<file path="config.mk">
export PLATFORM = ihp-sg13g2
export DESIGN_NAME = alu_muldiv_seq
export DESIGN_NICKNAME = d
export VERILOG_FILES = /design/src/rtl/alu_muldiv_seq.sv
export SDC_FILE = /design/constraint.sdc
export NUM_CORES = 1
export LEC_CHECK = 0
export ABC_CLOCK_PERIOD_IN_PS = 3010
export BUFFER_PORTS_ARGS = -buffer_cell sg13g2_buf_4
export CORE_MARGIN = 30
export CORE_UTILIZATION = 45
export DETAILED_ROUTE_END_ITERATION = 10
export GPL_ROUTABILITY_DRIVEN = 0
export SLEW_MARGIN = 20
export SYNTH_ARGS = -nofsm -noshare
export SYNTH_HDL_FRONTEND = slang
export SYNTH_SLANG_ARGS = --single-unit
</file>
<file path="constraint.sdc">
create_clock -name i_clk -period 3.01 [get_ports i_clk]
set_input_delay 0.1505 -clock i_clk [delete_from_list [all_inputs] [get_ports i_clk]]
set_output_delay 0.1505 -clock i_clk [all_outputs]
set_load 0.02 [all_outputs]
</file>
<file path="src/rtl/alu_muldiv_seq.sv">
// rtl/alu_muldiv_seq.sv - sequential RV32M-class multiply/divide unit
//
// Radix-2 shift-add multiplier and restoring divider that share one
// 2*WIDTH-bit working register. Requests and results use valid/ready
// handshakes. Divide-by-zero and signed overflow are resolved at accept.
//
// Ports:
//   i_clk, i_reset            clock, asynchronous active-high reset
//   i_valid / o_ready         request handshake (i_op, i_operand_a, i_operand_b)
//   o_valid / i_ready         result handshake (o_result)
//   i_flush                   abort the in-flight operation
//   o_busy                    high whenever the FSM is not IDLE
module alu_muldiv_seq #(
    parameter int WIDTH = 32,
    parameter int CNT_W = $clog2(WIDTH) + 1
) (
    input  logic             i_clk,
    input  logic             i_reset,
    input  logic             i_valid,
    output logic             o_ready,
    input  logic [2:0]       i_op,
    input  logic [WIDTH-1:0] i_operand_a,
    input  logic [WIDTH-1:0] i_operand_b,
    input  logic             i_flush,
    output logic             o_valid,
    input  logic             i_ready,
    output logic [WIDTH-1:0] o_result,
    output logic             o_busy
);

    typedef enum logic [1:0] {S_IDLE, S_CALC, S_FIX, S_DONE} state_t;

    localparam logic [2:0]       OP_MULH   = 3'b001;
    localparam logic [2:0]       OP_MULHSU = 3'b010;
    localparam logic [2:0]       OP_DIV    = 3'b100;
    localparam logic [2:0]       OP_REM    = 3'b110;
    localparam logic [WIDTH-1:0] MOST_NEG  = {1'b1, {(WIDTH-1){1'b0}}};

    state_t             state_q;
    logic [2:0]         op_q;
    logic               neg_q;
    logic [CNT_W-1:0]   cnt_q;
    logic [WIDTH-1:0]   opnd_q;      // |a| (multiplicand) or |b| (divisor)
    logic [2*WIDTH-1:0] prod_q;      // mul: {acc, multiplier}; div: {rem, dividend/quotient}
    logic [WIDTH-1:0]   result_q;
    logic               ready_q;
    logic               valid_q;
    logic               busy_q;

    // Accept-time decode
    logic               sgn_a;
    logic               sgn_b;
    logic [WIDTH-1:0]   mag_a;
    logic [WIDTH-1:0]   mag_b;
    logic               div_zero;
    logic               div_ovf;
    logic [WIDTH-1:0]   special_res;

    // Iteration and fix-up datapath
    logic [WIDTH:0]     mul_sum;
    logic [WIDTH:0]     div_trial;
    logic [WIDTH:0]     div_diff;
    logic [2*WIDTH-1:0] step_d;
    logic [2*WIDTH-1:0] mul_p;
    logic [WIDTH-1:0]   div_sel;
    logic [WIDTH-1:0]   fix_res;

    always_comb begin
        sgn_a = 1'b0;
        sgn_b = 1'b0;
        if (i_op == OP_MULH || i_op == OP_MULHSU || i_op == OP_DIV || i_op == OP_REM)
            sgn_a = i_operand_a[WIDTH-1];
        if (i_op == OP_MULH || i_op == OP_DIV || i_op == OP_REM)
            sgn_b = i_operand_b[WIDTH-1];
        mag_a = sgn_a ? -i_operand_a : i_operand_a;
        mag_b = sgn_b ? -i_operand_b : i_operand_b;

        div_zero = i_op[2] && (i_operand_b == '0);
        div_ovf  = (i_op == OP_DIV || i_op == OP_REM) &&
                   (i_operand_a == MOST_NEG) && (i_operand_b == '1);
        special_res = '0;
        if (div_zero)
            special_res = i_op[1] ? i_operand_a : '1;
        else if (div_ovf)
            special_res = i_op[1] ? '0 : i_operand_a;
    end

    always_comb begin
        // Multiply: add multiplicand to the upper half when the LSB is set, shift right.
        mul_sum   = {1'b0, prod_q[2*WIDTH-1:WIDTH]} + (prod_q[0] ? {1'b0, opnd_q} : '0);
        // Divide: shift the dividend MSB into the remainder, subtract if it fits.
        div_trial = {prod_q[2*WIDTH-1:WIDTH], prod_q[WIDTH-1]};
        div_diff  = div_trial - {1'b0, opnd_q};
        if (op_q[2])
            step_d = {(div_diff[WIDTH] ? div_trial[WIDTH-1:0] : div_diff[WIDTH-1:0]),
                      prod_q[WIDTH-2:0], ~div_diff[WIDTH]};
        else
            step_d = {mul_sum, prod_q[WIDTH-1:1]};

        mul_p   = neg_q ? -prod_q : prod_q;
        div_sel = op_q[1] ? prod_q[2*WIDTH-1:WIDTH] : prod_q[WIDTH-1:0];
        if (op_q[2])
            fix_res = neg_q ? -div_sel : div_sel;
        else if (op_q[1:0] == 2'b00)
            fix_res = mul_p[WIDTH-1:0];
        else
            fix_res = mul_p[2*WIDTH-1:WIDTH];
    end

    always_ff @(posedge i_clk or posedge i_reset) begin
        if (i_reset) begin
            state_q  <= S_IDLE;
            op_q     <= '0;
            neg_q    <= 1'b0;
            cnt_q    <= '0;
            opnd_q   <= '0;
            prod_q   <= '0;
            result_q <= '0;
            ready_q  <= 1'b1;
            valid_q  <= 1'b0;
            busy_q   <= 1'b0;
        end else begin
            case (state_q)
                S_IDLE: begin
                    // A flush in IDLE suppresses a simultaneous request.
                    if (i_valid && !i_flush) begin
                        op_q    <= i_op;
                        neg_q   <= (i_op == OP_REM) ? sgn_a : (sgn_a ^ sgn_b);
                        ready_q <= 1'b0;
                        busy_q  <= 1'b1;
                        if (div_zero || div_ovf) begin
                            result_q <= special_res;
                            valid_q  <= 1'b1;
                            state_q  <= S_DONE;
                        end else begin
                            opnd_q  <= i_op[2] ? mag_b : mag_a;
                            prod_q  <= {{WIDTH{1'b0}}, (i_op[2] ? mag_a : mag_b)};
                            cnt_q   <= CNT_W'(WIDTH);
                            state_q <= S_CALC;
                        end
                    end
                end
                S_CALC: begin
                    if (i_flush) begin
                        state_q <= S_IDLE;
                        ready_q <= 1'b1;
                        busy_q  <= 1'b0;
                    end else begin
                        prod_q <= step_d;
                        cnt_q  <= cnt_q - 1'b1;
                        if (cnt_q == CNT_W'(1))
                            state_q <= S_FIX;
                    end
                end
                S_FIX: begin
                    if (i_flush) begin
                        state_q <= S_IDLE;
                        ready_q <= 1'b1;
                        busy_q  <= 1'b0;
                    end else begin
                        result_q <= fix_res;
                        valid_q  <= 1'b1;
                        state_q  <= S_DONE;
                    end
                end
                S_DONE: begin
                    if (i_flush || i_ready) begin
                        state_q <= S_IDLE;
                        valid_q <= 1'b0;
                        ready_q <= 1'b1;
                        busy_q  <= 1'b0;
                    end
                end
                default: begin
                    state_q <= S_IDLE;
                    ready_q <= 1'b1;
                    valid_q <= 1'b0;
                    busy_q  <= 1'b0;
                end
            endcase
        end
    end

    assign o_ready  = ready_q;
    assign o_valid  = valid_q;
    assign o_busy   = busy_q;
    assign o_result = result_q;

endmodule

</file>
<file path="ihp-sg13g2_excerpts/config.mk">
# From ihp-sg13g2/config.mk (excerpt)
# A value set with ?= is a default, which the design's own settings replace.
export DONT_USE_CELLS += \
sg13g2_lgcp_1 \
sg13g2_sighold \
sg13g2_slgcp_1 \
sg13g2_dfrbp_2
export IO_PLACER_V ?= Metal2
export IO_PLACER_H ?= Metal3
export MIN_ROUTING_LAYER    ?= Metal2
export MAX_ROUTING_LAYER    ?= Metal5
</file>
<file path="ihp-sg13g2_excerpts/tech.lef">
# From ihp-sg13g2/lef/sg13g2_tech.lef (excerpt)
LAYER Metal1
  TYPE ROUTING ;
  DIRECTION HORIZONTAL ;
  PITCH 0.42 ;
  WIDTH 0.16 ;
END Metal1
LAYER Metal2
  TYPE ROUTING ;
  DIRECTION VERTICAL ;
  PITCH 0.48 ;
  WIDTH 0.20 ;
END Metal2
LAYER Metal3
  TYPE ROUTING ;
  DIRECTION HORIZONTAL ;
  PITCH 0.42 ;
  WIDTH 0.20 ;
END Metal3
LAYER Metal4
  TYPE ROUTING ;
  DIRECTION VERTICAL ;
  PITCH 0.48 ;
  WIDTH 0.20 ;
END Metal4
LAYER Metal5
  TYPE ROUTING ;
  DIRECTION HORIZONTAL ;
  PITCH 0.42 ;
  WIDTH 0.20 ;
END Metal5
# From ihp-sg13g2/lef/sg13g2_stdcell.lef (excerpt)
SITE CoreSite
  CLASS CORE ;
  SIZE 0.48 BY 3.78 ;
END CoreSite
</file>
<file path="ihp-sg13g2_excerpts/setRC.tcl">
# From ihp-sg13g2/setRC.tcl (excerpt)
# kohm/um and pF/um, for estimates until the routed wires are extracted.
set_layer_rc -layer Metal2 -resistance 2.53519E-03 -capacitance 1.69121E-04
set_layer_rc -layer Metal3 -resistance 1.54329E-03 -capacitance 1.82832E-04
set_layer_rc -layer Metal4 -resistance 6.31424E-04 -capacitance 1.66454E-04
set_layer_rc -layer Metal5 -resistance 6.84051E-04 -capacitance 8.57431E-05
set_wire_rc -signal -resistance 2.07259E-03 -capacitance 1.73072E-04
set_wire_rc -clock -resistance 2.48603E-03 -capacitance 1.44812E-04
</file>
<file path="ihp-sg13g2_excerpts/cells.lib">
/* An excerpt, not the whole library; the values are those that the flow read. Cells: for some kinds
   of gate, the type with the most total area after synthesis (run 1). It also covers part of the
   worst setup path after synthesis (run 1). Delay tables are given for some arcs of that path, cut
   to the rows and columns near its slews and loads. Of an arc's conditions, only those that set its
   delay on the path are kept. Further tables are examples, with their first few index points only.
   Other cells, attributes and tables are omitted. */
/* ihp-sg13g2/lib/sg13g2_stdcell_typ_1p20V_25C.lib */
library (sg13g2_stdcell_typ_1p20V_25C) {
  delay_model : table_lookup;
  capacitive_load_unit (1,pf);
  leakage_power_unit : "1pW";
  time_unit : "1ns";
  voltage_unit : "1V";
  nom_temperature : 25;
  nom_voltage : 1.2;
  operating_conditions (sg13g2_stdcell_typ_1p20V_25C) {
    process : 1;
    temperature : 25;
    voltage : 1.2;
  }
  lu_table_template (TIMING_DELAY_7x7ds1) {
    variable_1 : input_net_transition;
    variable_2 : total_output_net_capacitance;
  }
  power_lut_template (passive_POWER_7x1ds1) {
    variable_1 : input_transition_time;
  }
  cell (sg13g2_a21oi_1) {
    area : 9.072;
    pin (Y) {
      direction : "output";
      function : "!((A1*A2)+B1)";
      timing () {
        related_pin : "B1";
        timing_sense : negative_unate;
        timing_type : combinational;
        when : "(A1 * !A2)";
        cell_rise (TIMING_DELAY_7x7ds1) {
          index_1 ("0.0186, 0.0966, 0.174");
          index_2 ("0.001, 0.0234, 0.039");
          values ( \
            "0.0442518, 0.177882, 0.26846", \
            "0.0714742, 0.213119, 0.303945", \
            "0.0880628, 0.246723, 0.338496" \
          );
        }
      }
    }
    pin (A1) {
      direction : "input";
      capacitance : 0.00301392;
      rise_capacitance : 0.00298592;
      fall_capacitance : 0.00304192;
    }
    pin (A2) {
      direction : "input";
      capacitance : 0.00304949;
      rise_capacitance : 0.00309582;
      fall_capacitance : 0.00300316;
    }
    pin (B1) {
      direction : "input";
      capacitance : 0.00287829;
      rise_capacitance : 0.0029488;
      fall_capacitance : 0.00280779;
    }
  }
  cell (sg13g2_dfrbpq_1) {
    area : 48.9888;
    cell_leakage_power : 510.516;
    pin (Q) {
      direction : "output";
      function : "IQ";
    }
    pin (CLK) {
      direction : "input";
      capacitance : 0.00276968;
      rise_capacitance : 0.00296935;
      fall_capacitance : 0.00253673;
      internal_power () {
        rise_power (passive_POWER_7x1ds1) {
          index_1 ("0.0186, 0.0966");
          values ( \
            "0.0110468, 0.0106605" \
          );
        }
      }
    }
    pin (D) {
      direction : "input";
      capacitance : 0.00141962;
      rise_capacitance : 0.00140953;
      fall_capacitance : 0.00142972;
    }
    pin (RESET_B) {
      direction : "input";
      capacitance : 0.00508666;
      rise_capacitance : 0.00509659;
      fall_capacitance : 0.00507838;
    }
    ff (IQ,IQN) {
      clear : "RESET_B'";
      clocked_on : "CLK";
      next_state : "D";
    }
  }
  cell (sg13g2_nand3_1) {
    area : 9.072;
    pin (Y) {
      direction : "output";
      function : "!(A*B*C)";
      timing () {
        related_pin : "B";
        timing_sense : negative_unate;
        timing_type : combinational;
        cell_fall (TIMING_DELAY_7x7ds1) {
          index_1 ("0.0966, 0.174");
          index_2 ("0.001, 0.0234, 0.039");
          values ( \
            "0.0793009, 0.223065, 0.316535", \
            "0.0964369, 0.254611, 0.349713" \
          );
        }
      }
    }
    pin (A) {
      direction : "input";
      capacitance : 0.00287977;
      rise_capacitance : 0.00291574;
      fall_capacitance : 0.0028438;
    }
    pin (B) {
      direction : "input";
      capacitance : 0.00300949;
      rise_capacitance : 0.00311491;
      fall_capacitance : 0.00290407;
    }
    pin (C) {
      direction : "input";
      capacitance : 0.00297917;
      rise_capacitance : 0.00310025;
      fall_capacitance : 0.00285809;
    }
  }
  cell (sg13g2_nor2_1) {
    area : 7.2576;
    pin (Y) {
      direction : "output";
      function : "!(A+B)";
      timing () {
        related_pin : "B";
        timing_sense : negative_unate;
        timing_type : combinational;
        cell_fall (TIMING_DELAY_7x7ds1) {
          index_1 ("0.0186, 0.0966, 0.174");
          index_2 ("0.001, 0.0234");
          values ( \
            "0.0219387, 0.0737406", \
            "0.0431965, 0.119781", \
            "0.0545436, 0.154157" \
          );
        }
      }
    }
    pin (A) {
      direction : "input";
      capacitance : 0.00304068;
      rise_capacitance : 0.00301218;
      fall_capacitance : 0.00306918;
    }
    pin (B) {
      direction : "input";
      capacitance : 0.00291906;
      rise_capacitance : 0.00299277;
      fall_capacitance : 0.00284534;
    }
  }
  cell (sg13g2_o21ai_1) {
    area : 9.072;
    cell_leakage_power : 126.64;
    pin (Y) {
      direction : "output";
      function : "!((A1+A2)*B1)";
    }
    pin (A1) {
      direction : "input";
      capacitance : 0.00337155;
      rise_capacitance : 0.00346418;
      fall_capacitance : 0.00327892;
    }
    pin (A2) {
      direction : "input";
      capacitance : 0.0033406;
      rise_capacitance : 0.00352754;
      fall_capacitance : 0.00315366;
    }
    pin (B1) {
      direction : "input";
      capacitance : 0.00320963;
      rise_capacitance : 0.00329962;
      fall_capacitance : 0.00311964;
    }
  }
  cell (sg13g2_xnor2_1) {
    area : 14.5152;
    cell_leakage_power : 194.767;
    pin (Y) {
      direction : "output";
      function : "!(A^B)";
      timing () {
        related_pin : "B";
        timing_sense : non_unate;
        timing_type : combinational;
        cell_fall (TIMING_DELAY_7x7ds1) {
          index_1 ("0.0186, 0.0966");
          index_2 ("0.001, 0.0234");
          values ( \
            "0.0417193, 0.137047", \
            "0.0675306, 0.173567" \
          );
        }
      }
    }
    pin (A) {
      direction : "input";
      capacitance : 0.00562179;
      rise_capacitance : 0.00565498;
      fall_capacitance : 0.0055886;
    }
    pin (B) {
      direction : "input";
      capacitance : 0.00508831;
      rise_capacitance : 0.00510961;
      fall_capacitance : 0.00506701;
    }
  }
}
</file>
### Use of the excerpt's cells after synthesis (run 1)

Instances and area
* dfrbpq_1: number 143, area of all instances 7005.4 um2
* o21ai_1: number 321, area of all instances 2912.1 um2
* xnor2_1: number 194, area of all instances 2815.9 um2
* a21oi_1: number 166, area of all instances 1506.0 um2
* nor2_1: number 188, area of all instances 1364.4 um2
* nand3_1: number 59, area of all instances 535.2 um2
* types not in the excerpt (29): number 1371, area of all instances 13391.6 um2
* total: number 2442, area of all instances 29530.7 um2

### Slew, load and delay along the worst setup path after synthesis (run 1)

OpenSTA, ideal clock, no wires.

* kind: register to register
* launch clock arrival: 0.0000 ns

Arc by arc
* dfrbpq_1: timing arc CLK->Q, edge in and out rise->rise, input slew 0.0000 ns, load 0.0027 pF, cell delay 0.1522 ns
* buf_2: timing arc A->X, edge in and out rise->rise, input slew 0.0235 ns, load 0.0235 pF, cell delay 0.0930 ns
* mux2_1: timing arc S->X, edge in and out rise->fall, input slew 0.0589 ns, load 0.0022 pF, cell delay 0.1595 ns
* buf_1: timing arc A->X, edge in and out fall->fall, input slew 0.0339 ns, load 0.0145 pF, cell delay 0.0926 ns
* or4_1: timing arc A->X, edge in and out fall->fall, input slew 0.0540 ns, load 0.0022 pF, cell delay 0.2030 ns
* buf_1: timing arc A->X, edge in and out fall->fall, input slew 0.0397 ns, load 0.0108 pF, cell delay 0.0860 ns
* nor4_2: timing arc B->Y, edge in and out fall->rise, input slew 0.0436 ns, load 0.0092 pF, cell delay 0.1639 ns
* nand3b_1: timing arc B->Y, edge in and out rise->fall, input slew 0.1451 ns, load 0.0022 pF, cell delay 0.1002 ns
* buf_1: timing arc A->X, edge in and out fall->fall, input slew 0.0609 ns, load 0.0115 pF, cell delay 0.0967 ns
* or4_1: timing arc B->X, edge in and out fall->fall, input slew 0.0460 ns, load 0.0022 pF, cell delay 0.1954 ns
* buf_1: timing arc A->X, edge in and out fall->fall, input slew 0.0397 ns, load 0.0136 pF, cell delay 0.0928 ns
* nor4_2: timing arc B->Y, edge in and out fall->rise, input slew 0.0516 ns, load 0.0092 pF, cell delay 0.1664 ns
* nand3_1: timing arc B->Y, edge in and out rise->fall, input slew 0.1419 ns, load 0.0118 pF, cell delay 0.1625 ns
* nor3_2: timing arc B->Y, edge in and out fall->rise, input slew 0.1301 ns, load 0.0114 pF, cell delay 0.1442 ns
* and4_1: timing arc B->X, edge in and out rise->rise, input slew 0.1168 ns, load 0.0023 pF, cell delay 0.1680 ns
* buf_1: timing arc A->X, edge in and out rise->rise, input slew 0.0373 ns, load 0.0085 pF, cell delay 0.0797 ns
* nand3b_1: timing arc B->Y, edge in and out rise->fall, input slew 0.0451 ns, load 0.0085 pF, cell delay 0.1112 ns
* or2_1: timing arc A->X, edge in and out fall->fall, input slew 0.0982 ns, load 0.0057 pF, cell delay 0.1363 ns
* nor2_1: timing arc B->Y, edge in and out fall->rise, input slew 0.0365 ns, load 0.0030 pF, cell delay 0.0527 ns
* nor2_1: timing arc B->Y, edge in and out rise->fall, input slew 0.0469 ns, load 0.0113 pF, cell delay 0.0576 ns
* a21oi_1: timing arc B1->Y, edge in and out fall->rise, input slew 0.0548 ns, load 0.0051 pF, cell delay 0.0821 ns
* xnor2_1: timing arc B->Y, edge in and out rise->fall, input slew 0.0745 ns, load 0.0030 pF, cell delay 0.0692 ns
* a221oi_1: timing arc A2->Y, edge in and out fall->rise, input slew 0.0434 ns, load 0.0023 pF, cell delay 0.1396 ns
* nand2b_1: timing arc A_N->Y, edge in and out rise->rise, input slew 0.0992 ns, load 0.0014 pF, cell delay 0.0874 ns

* arrival time: 2.8922 ns
* required time: 2.8919 ns
* setup slack: -0.0003 ns

==> reports/qor.yml, run 1 <==
worst_setup_path:
  worstPathRequired_ns: 3.27
  critPathSlowestCell: "or4_1"
  setup.worst_path.start_class: "register"
  timing.critical_path.to_type: "register"
  crit_path_cell_trace: "a22oi_1 -> or2_1 -> a221oi_1 -> nor2_2 -> o21ai_1 -> a221oi_1 -> buf_1 -> and2_2 -> o21ai_1 -> a221oi_1 -> buf_2 -> or4_1 -> buf_1 -> a22oi_1 -> nor4_2 -> o21ai_1 -> a22oi_1 -> buf_1 -> buf_1 -> a21o_1 -> a221oi_1 -> a21o_1"
  worst-path-max-fanout: 4
  timing_worst_setup_path_type: "register to register"
  worst_ep_arrival_time_ns: 3.24
  cp_slowest_stage_delay_ns: 0.26
clocking:
  clk_latency_ns: 0.38
  cts.root.buffer_cell: "buf_8"
  ctsHtreeMaxLevel: 5
  cts_made_buffers: 49
  maximum_buffer_depth_of_the_clock_tree: 3
  cts_tree: "built"
  tritoncts_num_sinks: 143
  cts.clk_slew.worst_paths_ns: 0.03
timing:
  achievable-frequency_mhz: 336
  finalClockSkew_ns: 0.00693
  grt_setup_unrepaired: "yes"
  worst_slack_ns: 0.0297
  timing.final.hold_violations: 0
  final-setup-viol-count: 0
  fin_crit_ns: 2.98
  number_of_max_fanout_violations_in_the_final_report: 1
  final.period_utilization_pct: 99.0
  whs_ns: 0.0492
  drv_slew: 0
  slew_headroom_pct: 74.8
  max_slew.worst_pin.slew_ns: 0.632
logic_synthesis:
  synth_warnings: 1
  syn-num-nets: 2514
  synth_area_leaders: "dfrbpq_1, o21ai_1, xnor2_1, nand2_1, buf_1"
  post_synth_inst_count: 2442
  synth_seq_area_share_pct: 23.7
  synth_area_um2: 29500
  post-synth-top-area-cell: "dfrbpq_1"
  netlist-cell-type-count: 35
  syn-mean-instance-area_um2: 12.1
  post-synth-top-area-fraction_pct: 23.7
  ys_seq_elements: 143
layout:
  syn_to_final_growth_pct: 16.5
  layout_commonest_cell: "buf_1"
  insertedDiodeCount: 0
  finalNonFillerCells: 2753
  final_core_util_pct: 53.1
  final_cell_mix: "buf_1, o21ai_1, nand2_1, xnor2_1, nor2_1"
  final_net_count: 2812
  n_fill_cell: 3783
  final_layout_size_suffix_gt1_share_pct: 11.9
  layout.cell_area.non_filler_um2: 34400
floorplan:
  floorplan.initialDensity_pct: 45.6
  dieHeight_um: 316
  dieWidth_um: 316
  floorplan.core_area_um2: 64800
  ios: 107
  tapcell.inserted: 0
  row_count: 67
  dieArea_um2: 100000
route:
  routed_wirelength_um: 77000
  metal2_length_um: 36500
  drt_first_iter_violations: 1187
  via_count: 17894
  drt-wirelength-per-cell_um: 28.0
  vias_per_cell: 6.50
  drt_pre_antenna_iters: 4
  detailroute.wirelength.metal4_um: 3530
  drc_errors: 0
  detailroute.wirelength.metal3_um: 36900
  ant_nets: 0
global_routing:
  antenna_violations_before_repair: 0
  grt_first_pass_wirelength_um: 117000
  use_metal4_pct: 0.0773
  grt-ovfl-total: 0
  grt.metal3_usage_pct: 17.0
  grt_pass1_vias: 17120
  largest_net_degree_at_the_start_of_global_routing: 17
  most_utilized_layer_in_the_global_route_result: "Metal2"
  globalRouteTotalUtil_pct: 9.89
  globalRoutemetal2Util_pct: 23.0
power_and_ir_drop:
  pwrdens_nw_per_um2: 395
  ir_drop_mv: 7.97
  p_leak_uw: 2.10
flow_run:
  max-cap-violations: 0
place:
  placed_cells: 2638
  buffer_ports.inserted: 106
  placed_area_um2: 31800
  detailedPlace.worstSlack_ns: -0.204
  hpwlAfterDp_um: 63000
outcome:
  run_status: "finished, violations left"
  violated_checks: "fanout limit"
hold_path:
  min-delay-path-class: "input pin to register"
==> routing by layer <==
metal / share of wire [%] / vias up
Metal2: 47 / 8313
Metal1: - / 8951
Metal3: 48 / 626
Metal5: 0.044 / -
Metal4: 4.6 / 4
==> critical path, delay by kind of cell, from the launching register on <==
kind                   cells  cell delay (ns)
AOI/OAI and AO/OA         12             1.44
and+or+nand+nor            5             0.69
buffers and inverters      5             0.50
DFF                        1             0.23
==> through the flow <==
| stage | total power (uW) | setup TNS [ns] |
|---|---|---|
| after floorplan | 8720 | 0 |
| after global placement | 10500 | -1.14 |
| after detailed placement | 10700 | -4.06 |
| after CTS | 13100 | 0 |
| after global routing | 14400 | -3.31 |
| final | 13600 | 0 |
==> flip-flops by register name, indices dropped and copies added, names as in the netlist <==
signal	count
o_result	32
opnd_q	32
cnt_q	6
state_q	2
o_busy	1
o_ready	1
op_q	3
neg_q	1
o_valid	1
prod_q	64
==> cell usage after synthesis (all sizes together) <==
cell	count
a21o	33
a21oi	168
a221oi	60
a22oi	61
and2	56
and3	7
and4	4
buf	315
dfrbpq	143
inv	104
mux2	88
nand2	279
nand2b	63
nand3	59
nand3b	12
nand4	34
nor2	190
nor2b	39
nor3	60
nor4	25
o21ai	321
or2	46
or3	14
or4	9
xnor2	194
xor2	58
==> path summary, 6_finish.rpt <==
kind                                   start      endpoint  slack [ns]  cells past startpoint
worst max-delay path              prod_q[32]    prod_q[60]        0.03                     22
worst min-delay path                 i_ready       o_valid        0.05                      4
worst max register to register    prod_q[32]    prod_q[60]        0.03                     22
worst min register to register  o_result[21]  o_result[21]        0.29                      2
max in group asynchronous            i_reset   o_result[4]        2.01                      5
min in group asynchronous            i_reset       o_valid        0.18                      2
==> layout make-up <==
cell class	instances	area, um^2	area share, %
multi-input cells	1880	19700	57.3
flip-flops and latches	143	7030	20.4
repair buffers	562	5500	16.0
clock buffers	49	1500	4.37
inverters	104	572	1.66
clock inverters	15	81.6	0.237
==> what timing repair did <==
item | CTS | global route
endpoints found under the hold margin | 2 | 0
pin swaps | 21 | 79
gates resized for setup | 9 | 98
gates cloned | 0 | 0
setup buffers | 13 | 37
hold buffers | 2 | 0
setup endpoints to repair | 35 | 41
==> report_power, final <==
part | internal, uW | total, uW | switching [uW]
logic | 3150 | 7270 | 4120
clock network | 1590 | 2340 | 750
registers | 3530 | 3990 | 454
==> cell families after synthesis <==
family                    count (synthesis)  share of synthesized area [%]
and+or+nand+nor                         897                           26.2
DFF                                     143                           23.7
AOI/OAI and AO/OA                       643                           21.7
buffers and inverters                   419                           10.6
muxes                                    88                           5.41
xor gates and xnor gates                252                           12.4
No activity file was read; power rests on OpenSTA's default activity.
==> run 2, diff against run 1 <==
--- a/config.mk
+++ b/config.mk
@@ -5,10 +5,12 @@
 export SDC_FILE = /design/constraint.sdc
 export NUM_CORES = 1
 export LEC_CHECK = 0
-export ABC_CLOCK_PERIOD_IN_PS = 3010
+export ABC_AREA = 1
+export ABC_CLOCK_PERIOD_IN_PS = 3800
 export BUFFER_PORTS_ARGS = -buffer_cell sg13g2_buf_4
 export CORE_MARGIN = 30
 export CORE_UTILIZATION = 45
+export CTS_CLUSTER_SIZE = 8
 export DETAILED_ROUTE_END_ITERATION = 10
 export GPL_ROUTABILITY_DRIVEN = 0
 export SLEW_MARGIN = 20
==> constraint.sdc (replaced) <==
create_clock -name i_clk -period 3.8 [get_ports i_clk]
set_input_delay 0.19 -clock i_clk [delete_from_list [all_inputs] [get_ports i_clk]]
set_output_delay 0.19 -clock i_clk [all_outputs]
set_load 0.02 [all_outputs]
==> run 2 against run 1 <==
The flow finishes with violations (fanout limit, setup timing); critical path depth increased by 24; clock skew grew 0.0012 ns; power down 11%; critical path type unchanged; critical endpoint is now o_result[22]; largest cell class unchanged.
==> reports/qor.yml, run 2 <==
power_and_ir_drop:
  intPower_uw: 6870  # was 8270 uW
  ir_drop_mv: 9.78  # was 7.97 mV
  p_leak_uw: 2.10  # about the same
  power.clock.fraction_pct: 15.3  # was 17.2%
  p_switching_uw: 5250  # was 5330 uW
  pwrdens_nw_per_um2: 362  # was 395 nW/um^2
  comb_power_share_pct: 56.4  # was 53.5%
  sw_frac_of_total_pct: 43.3  # was 39.2%
  p_seq_share_pct: 28.3  # was 29.3%
logic_synthesis:
  post_synth_inst_count: 2441  # was 2,442
  syn-mean-instance-area_um2: 11.9  # was 12.1 um^2
  post-synth-top-area-fraction_pct: 24.1  # was 23.7%
  syn-num-nets: 2513  # was 2,514
  ys_seq_elements: 143  # unchanged
  post-synth-top-area-cell: "dfrbpq_1"  # unchanged
  synth_flop_cell: "dfrbpq_1"  # unchanged
  synth_common_cells: "nand2_1, a21oi_1, o21ai_1"  # was o21ai_1, nand2_1, buf_1
  synth_warnings: 1  # unchanged
  synth_area_leaders: "dfrbpq_1, nand2_1, a21oi_1, o21ai_1, buf_8"  # was dfrbpq_1, o21ai_1, xnor2_1, nand2_1, buf_1
  synth_seq_area_share_pct: 24.1  # was 23.7%
  yosysMostFrequentCell: "nand2_1"  # was o21ai_1
  synth_area_um2: 29000  # was 29,500 um^2
  netlist-cell-type-count: 38  # was 35
worst_setup_path:
  timing.critical_path.to_type: "register"  # unchanged
  setup.worst_path.start_class: "register"  # unchanged
  timing.critical_path.mode_cell: "buf_1"
  setup.worst_path.start: "prod_q[0]"  # was prod_q[32]
  worst-path-max-fanout: 2  # was 4
  worst_ep_arrival_time_ns: 4.57  # was 3.24 ns
  cp_slowest_stage_delay_ns: 0.20  # was 0.26 ns
  timing_worst_setup_path_type: "register to register"  # unchanged
  worstPathRequired_ns: 4.06  # was 3.27 ns
  critPathSlowestCell: "dfrbpq_2"  # was or4_1
  r2r_start: "prod_q[0]"  # was prod_q[32]
route:
  vias_per_cell: 6.27  # was 6.50
  via_count: 18239  # was 17.9k
  routed_wirelength_um: 79000  # was 77,000 um
  metal2_length_um: 37300  # was 36,500 um
  drc_errors: 0  # unchanged
  detailroute.wirelength.metal3_um: 36400  # was 36,900 um
  drt_pre_antenna_iters: 5  # was 4
  drt-wirelength-per-cell_um: 27.2  # was 28.0 um
  drt_first_iter_violations: 1264  # was 1,187
  ant_nets: 0  # unchanged
  detailroute.wirelength.metal4_um: 5240  # was 3530 um
hold_path:
  min-delay-path-class: "input pin to register"  # unchanged
  hold_path.startpoint: "i_op[0]"  # was i_ready
timing:
  final-setup-viol-count: 18  # was 0
  max_slew.worst_pin.slew_ns: 0.454  # was 0.632 ns
  final.period_utilization_pct: 114  # was 99.0%
  finalClockSkew_ns: 0.00813  # was 0.00693 ns
  slew_headroom_pct: 81.9  # was 74.8%
  achievable-frequency_mhz: 232  # was 336 MHz
  number_of_max_fanout_violations_in_the_final_report: 1  # unchanged
  tns_ns: -4.06  # was 0 ns
  fin_crit_ns: 4.31  # was 2.98 ns
  worst_slack_ns: -0.514  # was 0.0297 ns
  drv_slew: 0  # unchanged
  grt_setup_unrepaired: "yes"  # unchanged
  timing.final.hold_violations: 0  # unchanged
layout:
  largest_reg_flops: 64  # unchanged
  insertedDiodeCount: 0  # unchanged
  syn_to_final_growth_pct: 15.3  # was 16.5%
  layout_commonest_cell: "buf_1"  # unchanged
  final_layout_size_suffix_gt1_share_pct: 14.3  # was 11.9%
  layout.area.seq_um2: 7010  # was 7030 um^2
  multiInputGateArea_um2: 17600  # was 19,700 um^2
  final_net_count: 2966  # was 2,812
  final_core_util_pct: 52.2  # was 53.1%
  final_cell_mix: "buf_1, nand2_1, o21ai_1, a21oi_1, nor2_1"  # was buf_1, o21ai_1, nand2_1, xnor2_1, nor2_1
  top_register: "prod_q"  # unchanged
  n_fill_cell: 3857  # was 3,783
global_routing:
  grt-ovfl-total: 0  # unchanged
  largest_net_degree_at_the_start_of_global_routing: 17  # unchanged
  globalRouteTotalUtil_pct: 10.2  # was 9.89%
  antenna_violations_before_repair: 0  # unchanged
  grt_pass1_vias: 17350  # was 17.1k
  grt_first_pass_wirelength_um: 118000  # was 117,000 um
flow_run:
  max-cap-violations: 0  # unchanged
clocking:
  cts_tree: "built"  # unchanged
  ctsHtreeMaxLevel: 5  # unchanged
  cts_made_buffers: 49  # unchanged
  tritoncts_num_sinks: 143  # unchanged
  cts_hold_buf: 0  # was 2
  cts.root.buffer_cell: "buf_8"  # unchanged
  maximum_buffer_depth_of_the_clock_tree: 3  # unchanged
  cts.clk_slew.worst_paths_ns: 0.03  # about the same
  clk_latency_ns: 0.38  # about the same
place:
  buffer_ports.inserted: 106  # unchanged
  hpwlAfterDp_um: 63500  # was 63,000 um
floorplan:
  tapcell.inserted: 0  # unchanged
  dieArea_um2: 98600  # was 100,000 um^2
  dieWidth_um: 314  # was 316 um
  floorplan.core_area_um2: 64200  # was 64,800 um^2
  floorplan.initialDensity_pct: 45.3  # was 45.6%
  ios: 107  # unchanged
  dieHeight_um: 314  # was 316 um
  row_count: 67  # unchanged
outcome:
  violated_checks: "fanout limit, setup timing"  # was fanout limit
  run_status: "finished, violations left"  # unchanged
==> run 2: changes by cell type in the layout (fill, tap and decap cells not counted), sizes merged, moves of 61 or more <==
cell	delta
a21oi	+113
nor2	+61
nand3	+98
xnor2	-115
mux2	-66
inv	+129
nand2	+118
==> run 2: cell families (layout without fill, tap and decap cells) <==
logic type      after synthesis  in the layout  share of synthesized area (%)
mux                          22             22                           1.46
simple gates               1073           1073                           30.6
buf+inv                     435            901                           16.6
compound gates              655            655                           21.6
flops                       143            143                           24.1
xor+xnor                    113            113                           5.65
==> run 2: stage by stage <==
| step | setup slack, ns | instance area, um^2 | power, uW | std cells | hold slack [ns] |
|---|---|---|---|---|---|
| after detailed placement | -0.279 | 30600 | 9910 | 2749 | 0.291 |
| after CTS | -0.102 | 32700 | 11800 | 2877 | 0.0384 |
| after floorplan | 0.142 | 29000 | 8580 | 2441 | 0.269 |
| after global routing | -0.798 | 33500 | 12900 | 2907 | 0.0355 |
| final | -0.514 | 33500 | 12100 | 2907 | 0.0677 |
| after global placement | -0.250 | 30600 | 9760 | 2749 | 0.281 |
==> run 2: path summary, 6_finish.rpt <==
check	endpoint	slack, ns	depth (start not counted)
max	o_result[22]	-0.51	46
min	op_q[0]	0.07	3
max reg2reg	o_result[22]	-0.51	46
min reg2reg	o_result[2]	0.30	2
max in group asynchronous	o_result[23]	2.51	6
min in group asynchronous	prod_q[37]	0.31	2
==> run 2: power by group through the flow <==
stage	registers [uW]	logic [uW]	clock network (uW)
detailed placement	3430	6490	0
global route	3490	7510	1930
global placement	3420	6340	0
finish	3430	6830	1860
CTS	3420	6560	1850
floorplan	3320	5260	0
==> run 2: layout make-up <==
class                   instances  area share (%)
repair buffers                604            17.5
clock inverters                15           0.244
inverters                     233            4.32
multi-input cells            1863            52.5
clock buffers                  49            4.49
flip-flops and latches        143            20.9
==> run 2: repair_timing <==
item                                    4_1_cts  5_1_grt
resized for setup                            14      106
setup buffers                                67       67
pin swaps                                     8       42
endpoints found under the setup margin       13      135
==> run 2: routing by layer <==
metal	GRT usage, %	share of wire [%]	vias up
Metal5	0	0.14	-
Metal4	0.483	6.6	13
Metal3	17.0	46	815
Metal2	24.0	47	8308
Metal1	-	-	9103
==> run 2: critical path: cells and delay by family, from the launching register on <==
family / cells / cell delay, ns
compound gates: 3 / 0.29
buf+inv: 26 / 1.88
flops: 1 / 0.20
simple gates: 17 / 1.82
==> run 3, diff against run 2 <==
--- a/config.mk
+++ b/config.mk
@@ -13,6 +13,7 @@
 export CTS_CLUSTER_SIZE = 8
 export DETAILED_ROUTE_END_ITERATION = 10
 export GPL_ROUTABILITY_DRIVEN = 0
+export GPL_TIMING_DRIVEN = 0
 export SLEW_MARGIN = 20
 export SYNTH_ARGS = -nofsm -noshare
 export SYNTH_HDL_FRONTEND = slang
==> run 3 against run 2 <==
The flow still finishes with violations (fanout limit, setup timing); clock power barely moved; core utilization rose by 6.4 points; die area did not move; final cell count rose by 3.5%; sequential share of layout area fell by 2.3 points; highest routed layer unchanged.
==> reports/qor.yml, run 3 (synthesized netlist as in run 2, its figures left out) <==
outcome:
  run_status: "finished, violations left"  # unchanged
  violated_checks: "fanout limit, setup timing"  # unchanged
hold_path:
  whs_endpoint: "op_q[0]"  # unchanged
  min_delay_path_depth: 3  # unchanged
  hold_path.startpoint: "i_op[0]"  # unchanged
  min-delay-path-class: "input pin to register"  # unchanged
clocking:
  cts_hold_buf: 0  # unchanged
  cts_tree: "built"  # unchanged
  cts.clk_slew.worst_paths_ns: 0.03  # about the same
  ctsHtreeMaxLevel: 5  # unchanged
  cts_made_buffers: 49  # unchanged
  cts.root.buffer_cell: "buf_8"  # unchanged
  maximum_buffer_depth_of_the_clock_tree: 3  # unchanged
  tritoncts_num_sinks: 143  # unchanged
  clk_latency_ns: 0.38  # about the same
route:
  via_count: 20128  # was 18.2k
  detailroute.wirelength.metal4_um: 15100  # was 5240 um
  detailroute.wirelength.metal3_um: 43100  # was 36,400 um
  drt_pre_antenna_iters: 5  # unchanged
  routed_wirelength_um: 103000  # was 79,000 um
  drc_errors: 0  # unchanged
  drt-wirelength-per-cell_um: 34.2  # was 27.2 um
  metal2_length_um: 43900  # was 37,300 um
  vias_per_cell: 6.69  # was 6.27
  drt_first_iter_violations: 1925  # was 1,264
  ant_nets: 0  # unchanged
power_and_ir_drop:
  p_switching_uw: 6310  # was 5250 uW
  intPower_uw: 8410  # was 6870 uW
  pwrdens_nw_per_um2: 392  # was 362 nW/um^2
  sw_frac_of_total_pct: 42.9  # was 43.3%
  p_seq_share_pct: 22.3  # was 28.3%
  p_leak_uw: 1.98  # was 2.10 uW
  ir_drop_mv: 19.6  # was 9.78 mV
  comb_power_share_pct: 64.9  # was 56.4%
  power.clock.fraction_pct: 12.8  # was 15.3%
  totalPowerFinal_uw: 14700  # was 12,100 uW
timing:
  fin_crit_ns: 4.18  # was 4.31 ns
  whs_ns: 0.116  # was 0.0677 ns
  finalClockSkew_ns: 0.00794  # was 0.00813 ns
  final.period_utilization_pct: 110  # was 114%
  slew_headroom_pct: 82.8  # was 81.9%
  drv_slew: 0  # unchanged
  achievable-frequency_mhz: 239  # was 232 MHz
  final-setup-viol-count: 42  # was 18
  grt_setup_unrepaired: "yes"  # unchanged
  number_of_max_fanout_violations_in_the_final_report: 1  # unchanged
  timing.final.hold_violations: 0  # unchanged
  max_slew.worst_pin.slew_ns: 0.431  # was 0.454 ns
  worst_slack_ns: -0.380  # was -0.514 ns
worst_setup_path:
  timing.critical_path.to_type: "register"  # unchanged
  setup.worst_path.start_class: "register"  # unchanged
  setup.reg_to_reg.worst_slack_ns: -0.38  # was -0.51 ns
  critPathSlowestCell: "dfrbpq_2"  # unchanged
  setup.worst_path.start: "prod_q[0]"  # unchanged
  worst-r2r-cell-count: 39  # was 46
  worstPathRequired_ns: 4.03  # was 4.06 ns
  worst-path-max-fanout: 5  # was 2
  worst_ep_arrival_time_ns: 4.41  # was 4.57 ns
  worstReg2RegEnd: "o_result[28]"  # was o_result[22]
  timing.critical_path.mode_cell: "nand2_2"  # was buf_1
  timing_worst_setup_path_type: "register to register"  # unchanged
  cp_slowest_stage_delay_ns: 0.21  # was 0.20 ns
  r2r_start: "prod_q[0]"  # unchanged
global_routing:
  grt_first_pass_wirelength_um: 142000  # was 118,000 um
  grt-ovfl-total: 0  # unchanged
  grt_pass1_vias: 18076  # was 17.4k
  globalRouteTotalUtil_pct: 13.0  # was 10.2%
  antenna_violations_before_repair: 0  # unchanged
  largest_net_degree_at_the_start_of_global_routing: 17  # unchanged
floorplan:
  dieHeight_um: 314  # unchanged
  floorplan.core_area_um2: 64200  # unchanged
  ios: 107  # unchanged
  floorplan.initialDensity_pct: 45.3  # unchanged
  dieArea_um2: 98600  # unchanged
  tapcell.inserted: 0  # unchanged
  row_count: 67  # unchanged
  dieWidth_um: 314  # unchanged
layout:
  layout_commonest_cell: "buf_1"  # unchanged
  layout.cell_area.non_filler_um2: 37600  # was 33,500 um^2
  syn_to_final_growth_pct: 29.4  # was 15.3%
  final_cell_mix: "buf_1, nand2_1, o21ai_1, a21oi_1, nor2_1"  # unchanged
  insertedDiodeCount: 0  # unchanged
  final_net_count: 3069  # was 2,966
  top_register: "prod_q"  # unchanged
  largest_reg_flops: 64  # unchanged
  n_fill_cell: 3508  # was 3,857
  final_layout_size_suffix_gt1_share_pct: 20.1  # was 14.3%
place:
  hpwlAfterDp_um: 81900  # was 63,500 um
  placed_area_um2: 31600  # was 30,600 um^2
  buffer_ports.inserted: 95  # was 106
flow_run:
  max-cap-violations: 0  # unchanged
==> run 3: changes by cell type in the layout (fill, tap and decap cells not counted), moves of 5 or more <==
cell	before	now
inv_1	184	166
nand2_2	18	58
buf_8	60	128
buf_1	423	407
inv_4	17	22
nand2_1	379	339
buf_16	18	68
inv_2	47	56
==> run 3: critical path: cells and delay by family (launching register included) <==
family	cells	cell delay, ns
AND/OR/NAND/NOR	30	3.03
flip-flops	1	0.21
AO/OA/AOI/OAI	2	0.26
buffers and inverters	7	0.52
==> run 3: worst max-delay path by stage <==
stage	endpoint	slack [ns]
final	o_result[28]	-0.38
after global routing	o_result[28]	-0.58
after CTS	o_result[5]	-0.42
after detailed placement	opnd_q[3]	-1.64
after global placement	prod_q[28]	-0.82
after floorplan	prod_q[30]	0.14
==> run 3: what timing repair did <==
item	4_1_cts	5_1_grt
resized for setup	103	260
endpoints found under the hold margin	0	0
pin swaps	20	98
endpoints found under the setup margin	136	133
setup buffers	116	219
==> run 3: routing by layer <==
metal / share of wire, % / vias to the layer above / GRT usage, %
Metal1: - / 9343 / -
Metal2: 43 / 9210 / 30.9
Metal3: 42 / 1499 / 19.8
Metal4: 15 / 76 / 2.65
Metal5: 0.69 / - / 0.122
==> run 3: final cells by class <==
class	instances	area [um^2]	share of cell area (%)
multi-input cells	1863	17800	47.3
flip-flops and latches	143	7010	18.7
repair buffers	512	5960	15.9
plain buffers	195	3690	9.81
inverters	233	1560	4.14
clock buffers	49	1500	4.00
clock inverters	15	81.6	0.217
==> run 3: through the flow <==
| step | TNS [ns] | util, % | instances | setup slack (ns) |
|---|---|---|---|---|
| floorplan | 0 | - | 2441 | 0.142 |
| global placement | -127.47 | 47.4 | 2536 | -0.819 |
| detailed placement | -168.19 | 49.2 | 2693 | -1.64 |
| CTS | -3.94 | 53.6 | 2869 | -0.424 |
| global route | -26.64 | 58.5 | 3010 | -0.577 |
| finish | -3.32 | 58.5 | 3010 | -0.380 |
==> run 3: power groups by stage <==
stage	combinational (uW)	clock [uW]	sequential (uW)
after floorplan	5260	0	3320
after global placement	7280	0	3290
after detailed placement	7810	0	3280
after CTS	8130	1880	3270
after global routing	10200	1960	3320
final	9560	1880	3280
